$ cat src/rtl/rv32_mc_controller.sv
// Multicycle RV32I(+M) control unit: Moore FSM that sequences fetch, decode,
// execute, memory and writeback for a shared-ALU, single-memory datapath.
// Handles variable-latency memory, optional iterative mul/div dispatch and
// halts on illegal instructions.
module rv32_mc_controller #(
  parameter bit MEM_WAIT  = 1'b1,
  parameter bit MULDIV_EN = 1'b0
) (
  input  logic       clk,
  input  logic       reset_n,
  input  logic [6:0] op,
  input  logic [2:0] funct3,
  input  logic [6:0] funct7,
  input  logic       eq,
  input  logic       lt,
  input  logic       ltu,
  input  logic       mem_ready,
  input  logic       mul_done,
  output logic       PCWrite,
  output logic       IRWrite,
  output logic       RegWrite,
  output logic       MemWrite,
  output logic       MemRead,
  output logic       AdrSrc,
  output logic [1:0] ALUSrcA,
  output logic [1:0] ALUSrcB,
  output logic [1:0] ResultSrc,
  output logic [2:0] ImmSrc,
  output logic [3:0] ALUControl,
  output logic [2:0] LdStrSrc,
  output logic       mul_start,
  output logic       retire,
  output logic       trap
);

  localparam logic [6:0] OP_LOAD   = 7'b0000011;
  localparam logic [6:0] OP_STORE  = 7'b0100011;
  localparam logic [6:0] OP_RTYPE  = 7'b0110011;
  localparam logic [6:0] OP_ITYPE  = 7'b0010011;
  localparam logic [6:0] OP_BRANCH = 7'b1100011;
  localparam logic [6:0] OP_JAL    = 7'b1101111;
  localparam logic [6:0] OP_JALR   = 7'b1100111;
  localparam logic [6:0] OP_LUI    = 7'b0110111;
  localparam logic [6:0] OP_AUIPC  = 7'b0010111;
  localparam logic [6:0] F7_MULDIV = 7'b0000001;

  localparam logic [3:0] ALU_ADD  = 4'b0000;
  localparam logic [3:0] ALU_SUB  = 4'b0001;
  localparam logic [3:0] ALU_SLL  = 4'b0010;
  localparam logic [3:0] ALU_SLT  = 4'b0011;
  localparam logic [3:0] ALU_SLTU = 4'b0100;
  localparam logic [3:0] ALU_XOR  = 4'b0101;
  localparam logic [3:0] ALU_SRL  = 4'b0110;
  localparam logic [3:0] ALU_SRA  = 4'b0111;
  localparam logic [3:0] ALU_OR   = 4'b1000;
  localparam logic [3:0] ALU_AND  = 4'b1001;

  localparam logic [1:0] SRCA_PC    = 2'b00;
  localparam logic [1:0] SRCA_OLDPC = 2'b01;
  localparam logic [1:0] SRCA_RS1   = 2'b10;
  localparam logic [1:0] SRCA_ZERO  = 2'b11;
  localparam logic [1:0] SRCB_RS2   = 2'b00;
  localparam logic [1:0] SRCB_IMM   = 2'b01;
  localparam logic [1:0] SRCB_FOUR  = 2'b10;

  localparam logic [2:0] IMM_I = 3'b000;
  localparam logic [2:0] IMM_S = 3'b001;
  localparam logic [2:0] IMM_B = 3'b010;
  localparam logic [2:0] IMM_U = 3'b011;
  localparam logic [2:0] IMM_J = 3'b100;

  typedef enum logic [3:0] {
    S_FETCH    = 4'd0,
    S_DECODE   = 4'd1,
    S_MEMADR   = 4'd2,
    S_MEMREAD  = 4'd3,
    S_MEMWB    = 4'd4,
    S_MEMWRITE = 4'd5,
    S_EXECUTER = 4'd6,
    S_EXECUTEI = 4'd7,
    S_ALUWB    = 4'd8,
    S_BRANCH   = 4'd9,
    S_JAL      = 4'd10,
    S_JALR     = 4'd11,
    S_UTYPE    = 4'd12,
    S_MULDIV   = 4'd13,
    S_MULWB    = 4'd14,
    S_TRAP     = 4'd15
  } state_t;

  state_t state_q, state_d;
  logic   mul_busy_q, mul_busy_d;
  logic   ready_s;

  // ALU operation for register (is_r=1) or immediate arithmetic.
  function automatic logic [3:0] alu_decode(input logic [2:0] f3, input logic f7_5,
                                            input logic is_r);
    logic [3:0] ctl;
    case (f3)
      3'b000:  ctl = (is_r && f7_5) ? ALU_SUB : ALU_ADD;
      3'b001:  ctl = ALU_SLL;
      3'b010:  ctl = ALU_SLT;
      3'b011:  ctl = ALU_SLTU;
      3'b100:  ctl = ALU_XOR;
      3'b101:  ctl = f7_5 ? ALU_SRA : ALU_SRL;
      3'b110:  ctl = ALU_OR;
      3'b111:  ctl = ALU_AND;
      default: ctl = ALU_ADD;
    endcase
    return ctl;
  endfunction

  // Branch condition from the ALU compare flags.
  function automatic logic branch_taken(input logic [2:0] f3, input logic f_eq,
                                        input logic f_lt, input logic f_ltu);
    logic tk;
    case (f3)
      3'b000:  tk = f_eq;
      3'b001:  tk = !f_eq;
      3'b100:  tk = f_lt;
      3'b101:  tk = !f_lt;
      3'b110:  tk = f_ltu;
      3'b111:  tk = !f_ltu;
      default: tk = 1'b0;
    endcase
    return tk;
  endfunction

  // Without a waiting memory every access completes in its first cycle.
  assign ready_s = MEM_WAIT ? mem_ready : 1'b1;

  // State register and mul/div entry flag.
  always_ff @(posedge clk or negedge reset_n) begin
    if (!reset_n) begin
      state_q    <= S_FETCH;
      mul_busy_q <= 1'b0;
    end else begin
      state_q    <= state_d;
      mul_busy_q <= mul_busy_d;
    end
  end

  // Next-state and Moore outputs; everything forced low while reset is held.
  always_comb begin
    state_d    = state_q;
    mul_busy_d = 1'b0;
    PCWrite    = 1'b0;
    IRWrite    = 1'b0;
    RegWrite   = 1'b0;
    MemWrite   = 1'b0;
    MemRead    = 1'b0;
    AdrSrc     = 1'b0;
    ALUSrcA    = SRCA_PC;
    ALUSrcB    = SRCB_RS2;
    ResultSrc  = 2'b00;
    ImmSrc     = IMM_I;
    ALUControl = ALU_ADD;
    LdStrSrc   = 3'b000;
    mul_start  = 1'b0;
    retire     = 1'b0;
    trap       = 1'b0;
    if (reset_n) begin
      LdStrSrc = funct3;
      case (state_q)
        S_FETCH: begin
          MemRead   = 1'b1;
          ALUSrcB   = SRCB_FOUR;
          ResultSrc = 2'b10;
          IRWrite   = ready_s;
          PCWrite   = ready_s;
          state_d   = ready_s ? S_DECODE : S_FETCH;
        end
        S_DECODE: begin
          ALUSrcA = SRCA_OLDPC;
          ALUSrcB = SRCB_IMM;
          ImmSrc  = (op == OP_JAL) ? IMM_J : IMM_B;
          case (op)
            OP_LOAD, OP_STORE: state_d = S_MEMADR;
            OP_RTYPE: begin
              if (funct7 == F7_MULDIV) begin
                state_d = MULDIV_EN ? S_MULDIV : S_TRAP;
              end else begin
                state_d = S_EXECUTER;
              end
            end
            OP_ITYPE:  state_d = S_EXECUTEI;
            OP_BRANCH: state_d = (funct3[2:1] == 2'b01) ? S_TRAP : S_BRANCH;
            OP_JAL:    state_d = S_JAL;
            OP_JALR:   state_d = S_JALR;
            OP_LUI, OP_AUIPC: state_d = S_UTYPE;
            default:   state_d = S_TRAP;
          endcase
        end
        S_MEMADR: begin
          ALUSrcA = SRCA_RS1;
          ALUSrcB = SRCB_IMM;
          ImmSrc  = (op == OP_LOAD) ? IMM_I : IMM_S;
          state_d = (op == OP_LOAD) ? S_MEMREAD : S_MEMWRITE;
        end
        S_MEMREAD: begin
          AdrSrc  = 1'b1;
          MemRead = 1'b1;
          state_d = ready_s ? S_MEMWB : S_MEMREAD;
        end
        S_MEMWB: begin
          ResultSrc = 2'b01;
          RegWrite  = 1'b1;
          retire    = 1'b1;
          state_d   = S_FETCH;
        end
        S_MEMWRITE: begin
          AdrSrc   = 1'b1;
          MemWrite = 1'b1;
          retire   = ready_s;
          state_d  = ready_s ? S_FETCH : S_MEMWRITE;
        end
        S_EXECUTER: begin
          ALUSrcA    = SRCA_RS1;
          ALUSrcB    = SRCB_RS2;
          ALUControl = alu_decode(funct3, funct7[5], 1'b1);
          state_d    = S_ALUWB;
        end
        S_EXECUTEI: begin
          ALUSrcA    = SRCA_RS1;
          ALUSrcB    = SRCB_IMM;
          ImmSrc     = IMM_I;
          ALUControl = alu_decode(funct3, funct7[5], 1'b0);
          state_d    = S_ALUWB;
        end
        S_ALUWB: begin
          RegWrite = 1'b1;
          retire   = 1'b1;
          state_d  = S_FETCH;
        end
        S_BRANCH: begin
          ALUSrcA    = SRCA_RS1;
          ALUSrcB    = SRCB_RS2;
          ALUControl = ALU_SUB;
          PCWrite    = branch_taken(funct3, eq, lt, ltu);
          retire     = 1'b1;
          state_d    = S_FETCH;
        end
        S_JALR: begin
          ALUSrcA = SRCA_RS1;
          ALUSrcB = SRCB_IMM;
          ImmSrc  = IMM_I;
          state_d = S_JAL;
        end
        S_JAL: begin
          // ALUOut holds the target; the ALU forms the link value PC+4.
          ALUSrcA = SRCA_OLDPC;
          ALUSrcB = SRCB_FOUR;
          PCWrite = 1'b1;
          state_d = S_ALUWB;
        end
        S_UTYPE: begin
          ALUSrcA = (op == OP_LUI) ? SRCA_ZERO : SRCA_OLDPC;
          ALUSrcB = SRCB_IMM;
          ImmSrc  = IMM_U;
          state_d = S_ALUWB;
        end
        S_MULDIV: begin
          mul_start = !mul_busy_q;
          if (mul_done) begin
            state_d = S_MULWB;
          end else begin
            state_d    = S_MULDIV;
            mul_busy_d = 1'b1;
          end
        end
        S_MULWB: begin
          ResultSrc = 2'b11;
          RegWrite  = 1'b1;
          retire    = 1'b1;
          state_d   = S_FETCH;
        end
        S_TRAP: begin
          trap    = 1'b1;
          state_d = S_TRAP;
        end
        default: begin
          state_d = S_TRAP;
        end
      endcase
    end else begin
      state_d = S_FETCH;
    end
  end

endmodule

$ cat config.mk
export PLATFORM = asap7
export DESIGN_NAME = rv32_mc_controller
export DESIGN_NICKNAME = d
export VERILOG_FILES = /design/src/rtl/rv32_mc_controller.sv
export SDC_FILE = /design/constraint.sdc
export NUM_CORES = 1
export LEC_CHECK = 0
export ABC_AREA = 1
export BUFFER_PORTS_ARGS = -buffer_cell BUFx2_ASAP7_75t_R
export CAP_MARGIN = 40
export CORE_MARGIN = 1.2
export CORE_UTILIZATION = 23
export CORNER = BC
export CTS_CLUSTER_SIZE = 30
export DETAILED_ROUTE_END_ITERATION = 12
export GPL_TIMING_DRIVEN = 0
export SYNTH_ARGS = -nofsm -noshare
export SYNTH_HDL_FRONTEND = slang
export SYNTH_SLANG_ARGS = --single-unit
$ cat constraint.sdc
# times in ps, capacitances in fF
create_clock -name clk -period 240 [get_ports clk]
set_input_delay 48 -clock clk [delete_from_list [all_inputs] [get_ports clk]]
set_output_delay 48 -clock clk [all_outputs]
set_load 0.5 [all_outputs]
==> impl_metrics.yaml, run 1 <==
final_layout:
  mostFrequentLayoutCell: "BUFx2"
  seq_area_um2: 1.90
  drive_above_1_share: 0.444
  final_nets: 266
  utilization: 0.327
  multi_input_area_um2: 14.4
  nFillCells: 408
  antenna_cells: 0
  final_cells: 305
  mostFrequentLayoutCells: "BUFx2 (53), NOR2x1 (26), NAND2x1 (24)"
  area_growth_syn_to_layout_pct: 39.1
die:
  core_um2: 75.6
  num_rows: 32
  die_width_um: 11.2
  initial_utilization: 0.235
  boundaryPins: 49
  die-height_um: 11.2
  dieArea_um2: 125
grt:
  top_usage_layer: "M2"
  use_m4: 0.0161
  grt_max_degree: 12
  grt_use_m3: 0.0774
  overflow: 0
  grt_util_all_layers: 0.0424
  use_m2: 0.0933
  grt_pass1_vias: 1551
  grt_first_pass_wirelength_um: 690
routing:
  drc: 0
  firstDrtPassIters: 4
  wl_m2_um: 167
  drt_iter0_markers: 12
  viasPerCell: 5.34
  antenna_left: 0
  wl_um: 433
  wl_m4_um: 49
  wl_m3_um: 190
  dr_total_vias: 1630
  wl_per_cell_um: 1.42
status:
  status: "finished, final reports clean"
cts:
  htree_levels: 1
  cts.clk_slew.worst_paths_ps: 9
  cts_root_buf: "BUFx2"
  worstSkewPairLatency_ps: 26
  cts_tree: "built"
  cts_max_path_buffers: 2
  cts.sinks: 5
  numCtsBuffers: 3
  hold_buffers: 0
place:
  gp_congestion: 0.575
  io_buffers: 47
  pre_cts_slack_ps: 14.6
  placedCellCount: 291
  hpwl_um: 381
setup_path:
  cp.arrival_ps: 189
  end_kind: "output pin"
  worstPathRequired_ps: 192
  slowest_delay_ps: 45
  crit_buf_inv: 3
  worst_setup_path_start_kind: "flop"
  path_class: "reg2out"
  cp_max_fo: 5
  critical_path.top_delay_family: "flip-flops"
  rrSetupSlack_ps: 64
  path_cells: "BUFx6f, AND2x4, NAND2x2, INVx2, OR2x2, AO21x1, OA21x2, BUFx3"
  cp_slowest_cell: "DFFASRHQNx1"
power_and_ir_drop:
  p_leak_nw: 16.2
  pwr_density_cell_mw_per_mm2: 15600
  peakVddDrop_mv: 3.02
worst_hold_path:
  hold_class: "in2async"
sta:
  tightestPinTransition_ps: 43.6
  period_share: 0.987
  rsz0062_at_grt: "true"
  finClkSkew_ps: 1.05
  maxClockFrequency_mhz: 4220
  finalHoldViolations: 0
  fin_ws_ps: 3.14
  relSlewSlack: 0.864
  setup_violations: 0
  fin_crit_ps: 237
  drv_slew: 0
synthesis:
  netlist_instances: 176
  yosysSeqAreaShare: 0.107
  syn_avg_cell_area_um2: 0.101
  synth_top_area_cell: "NOR2x1"
  syn-cell-area_um2: 17.8
  synth.distinct_cells: 24
  synthTopCellsByArea: "NOR2x1 (13%), NAND2x1 (12%), DFFASRHQNx1 (11%)"
  synth_top_area_frac: 0.128
  ys_ff_latch: 5
  yosys_warnings: 1
flow_run:
  maxCapViolCount: 0
==> worst register-to-register path, delay by kind of cell (launching register included) <==
family / cells / stage delay, ps
buffers and inverters: 3 / 42
and+or+nand+nor: 4 / 64
AOI/OAI and AO/OA: 1 / 12
DFF: 1 / 45
==> flip-flops by register name, indices dropped and copies added, names as in the netlist <==
name / count
state_q: 4
mul_busy_q: 1
==> cells in the mapped netlist <==
| cell type | n |
|---|---|
| NAND2x2 | 5 |
| OR2x2 | 2 |
| NOR2x2 | 4 |
| OAI22x1 | 1 |
| OR4x1 | 2 |
| TIEHIx1 | 1 |
| NAND2x1 | 24 |
| AOI211x1 | 1 |
| OA21x2 | 7 |
| NAND3x1 | 3 |
| AND2x2 | 9 |
| XOR2x2 | 1 |
| INVx3 | 2 |
| OAI21x1 | 10 |
| AOI21x1 | 14 |
| AND3x1 | 13 |
| BUFx2 | 3 |
| NOR2x1 | 26 |
| DFFASRHQNx1 | 5 |
| AO21x1 | 13 |
| OA211x2 | 1 |
| INVx1 | 19 |
| AND2x4 | 4 |
| INVx2 | 6 |
==> report_power, final <==
part	leakage [nW]	total [mW]	internal (mW)	switching (mW)
Clock	0.174	0.0343	0.0218	0.0125
Sequential	0.520	0.0453	0.0363	0.00904
Combinational	15.5	0.307	0.154	0.153
Total	16.2	0.387	0.212	0.175
==> metal layers <==
layer	part of all wire	vias to the layer above
M7	0	-
M6	0	0
M5	0.060	0
M4	0.11	23
M3	0.44	87
M2	0.39	829
M1	-	691
==> cell type report <==
| class | instances | area share |
|---|---|---|
| Tie cell | 5 | 0.00884 |
| Clock buffer | 4 | 0.0118 |
| Buffer | 3 | 0.00884 |
| Sequential cell | 5 | 0.0766 |
| Multi-Input combinational cell | 140 | 0.583 |
| Inverter | 27 | 0.0536 |
| Timing Repair Buffer | 57 | 0.181 |
| Tap cell | 64 | 0.0754 |
==> path summary, 6_finish.rpt <==
kind | start | to | cells after the start
worst max-delay path | state_q[1] | ALUSrcB[0] | 8
worst min register to register | state_q[3] | state_q[1] | 6
worst min-delay path | reset_n | state_q[0] | 1
min in group clk | mul_done | mul_busy_q | 3
max in group asynchronous | reset_n | state_q[3] | 1
worst max register to register | state_q[1] | state_q[0] | 8
==> cells by family after synthesis <==
group	share of synthesized area
simple gates	0.509
xor+xnor	0.00902
compound gates	0.286
flops	0.107
buf+inv	0.0869
other cells	0.00246
==> stage by stage <==
stage                     hold WS [ps]  instance area [um^2]  TNS (ps)  total power [mW]
after detailed placement          53.1                  23.3         0             0.309
after CTS                         21.4                  24.1         0             0.364
after global routing              21.1                  24.7     -2.96             0.404
final                             21.8                  24.7         0             0.387
after global placement            53.0                  23.3         0             0.309
after floorplan                   31.1                  18.0         0             0.247
==> timing repair <==
item	in CTS	in global routing
pin swaps	0	2
endpoints found under the setup margin	6	3
gates resized for setup	1	3
gates cloned	0	0
setup buffers	4	6
Note: power is estimated with default switching activity, not from simulation.
==> run 2, diff against run 1 <==
- CORE_MARGIN: 1.2 -> not set
==> impl_metrics.yaml, run 2 (synthesis results as in run 1) <==
sta:
  relSlewSlack: 0.868
  setup_violations: 0
  rsz0062_at_grt: "true"
  fin_crit_ps: 236
  tightestPinTransition_ps: 42.2
  finClkSkew_ps: 1.06
  setup_tns_ps: 0
  drv_slew: 0
  period_share: 0.983
  finalHoldViolations: 0
  fin_ws_ps: 4.08
  maxClockFrequency_mhz: 4240
setup_path:
  rrSetupSlack_ps: 65
  path_cells: "AND2x4, INVx2, NOR2x1, OR2x2, AO21x1, OA21x2, BUFx3"
  r2r-start: "state_q[3]"
  cp.arrival_ps: 188
  path_class: "reg2out"
  end_kind: "output pin"
  worst_setup_path_start_kind: "flop"
  reg2reg_to: "state_q[2]"
  cp_max_fo: 4
  worstPathRequired_ps: 192
  rr_worst_depth: 9
  slowest_delay_ps: 56
  cp_slowest_cell: "DFFASRHQNx1"
power_and_ir_drop:
  switching_share: 0.459
  p_sw_uw: 175
  p_leak_nw: 16.1
  pwr_density_cell_mw_per_mm2: 15400
  p_comb_frac: 0.794
  p_seq_frac: 0.116
  peakVddDrop_mv: 3.24
  intPower_uw: 206
  power_frac_clock: 0.090
cts:
  htree_levels: 1
  cts.clk_slew.worst_paths_ps: 9
  cts_max_path_buffers: 2
  numCtsBuffers: 3
  worstSkewPairLatency_ps: 26
  cts.sinks: 5
  cts_root_buf: "BUFx2"
  cts_tree: "built"
place:
  io_buffers: 47
  hpwl_um: 371
  gp_congestion: 0.567
  pre_cts_slack_ps: 14.6
final_layout:
  antenna_cells: 0
  final_nets: 266
  largest_register_ffs: 4
  top_register: "state_q"
  drive_above_1_share: 0.444
  area_growth_syn_to_layout_pct: 38.8
  mostFrequentLayoutCells: "BUFx2 (53), NOR2x1 (26), NAND2x1 (24)"
  nFillCells: 407
  mostFrequentLayoutCell: "BUFx2"
  top_regs: "state_q x4, mul_busy_q x1"
die:
  num_rows: 32
  die-height_um: 10.8
  boundaryPins: 49
  die_width_um: 10.8
  core_um2: 75.6
  initial_utilization: 0.235
  dieArea_um2: 117
routing:
  viasPerCell: 5.28
  drc: 0
  firstDrtPassIters: 3
  wl_um: 427
  drt_iter0_markers: 15
  wl_per_cell_um: 1.40
  dr_total_vias: 1610
  antenna_left: 0
grt:
  grt_pass1_vias: 1560
  grt_max_degree: 12
  grt_first_pass_wirelength_um: 675
  overflow: 0
  grt_util_all_layers: 0.0459
status:
  status: "finished, final reports clean"
flow_run:
  maxCapViolCount: 0
worst_hold_path:
  hold_class: "in2async"
## run 2: per-stage QoR
step | area (um^2) | hold WS [ps] | std cells | utilization | power [mW]
2_1_floorplan | 18.0 | 31.1 | 180 | - | 0.247
3_3_place_gp | 23.3 | 53.0 | 291 | 0.308 | 0.309
3_5_place_dp | 23.3 | 53.0 | 291 | 0.308 | 0.309
4_1_cts | 24.3 | 21.8 | 302 | 0.321 | 0.370
5_1_grt | 24.7 | 22.1 | 305 | 0.327 | 0.396
6_report | 24.7 | 22.1 | 305 | 0.327 | 0.380
## run 2: worst max-delay path by stage
stage,endpoint,start
after global routing,ALUSrcB[0],state_q[1]
after global placement,ALUSrcB[0],state_q[1]
final,ALUSrcB[0],state_q[2]
after floorplan,ALUSrcB[0],state_q[1]
after detailed placement,ALUSrcB[0],state_q[1]
after CTS,ALUSrcB[0],state_q[2]
## run 2: per-layer routing
metal / share of wire / up-vias / global-route usage / wire, um
M4: 0.10 / 25 / 0.0175 / 44
M1: - / 691 / - / -
M5: 0.063 / 0 / 0.0211 / 27
M3: 0.43 / 87 / 0.0824 / 184
M6: 0 / 0 / 0 / 0
M7: 0 / - / 0 / 0
M2: 0.40 / 807 / 0.105 / 170
## run 2: power by group through the flow
stage	clock, mW	sequential [mW]	combinational [mW]
floorplan	0	0.0587	0.188
detailed placement	0	0.0605	0.249
CTS	0.0348	0.0438	0.292
global placement	0	0.0604	0.248
global route	0.0363	0.0442	0.316
finish	0.0343	0.0439	0.302
## run 2: worst max-delay path, delay by kind of cell, from the launching register on
family / cells / cell delay (ps)
flip-flops: 1 / 56
AO/OA/AOI/OAI: 2 / 33
AND/OR/NAND/NOR: 3 / 55
buffers and inverters: 2 / 18
## run 2: area by class of cell
class | count | area (um^2) | area share
plain buffers | 3 | 0.219 | 0.00886
clock buffers | 4 | 0.292 | 0.0118
inverters | 27 | 1.34 | 0.0543
multi-input cells | 140 | 14.4 | 0.584
flip-flops and latches | 5 | 1.90 | 0.0768
well taps | 64 | 1.87 | 0.0756
tie cells | 5 | 0.219 | 0.00886
repair buffers | 57 | 4.43 | 0.180
## run 2: repair_timing
item | 4_1_cts | 5_1_grt
pin swaps | 0 | 4
endpoints found under the setup margin | 6 | 2
hold buffers | 0 | 0
resized for setup | 1 | 3
setup buffers | 7 | 3
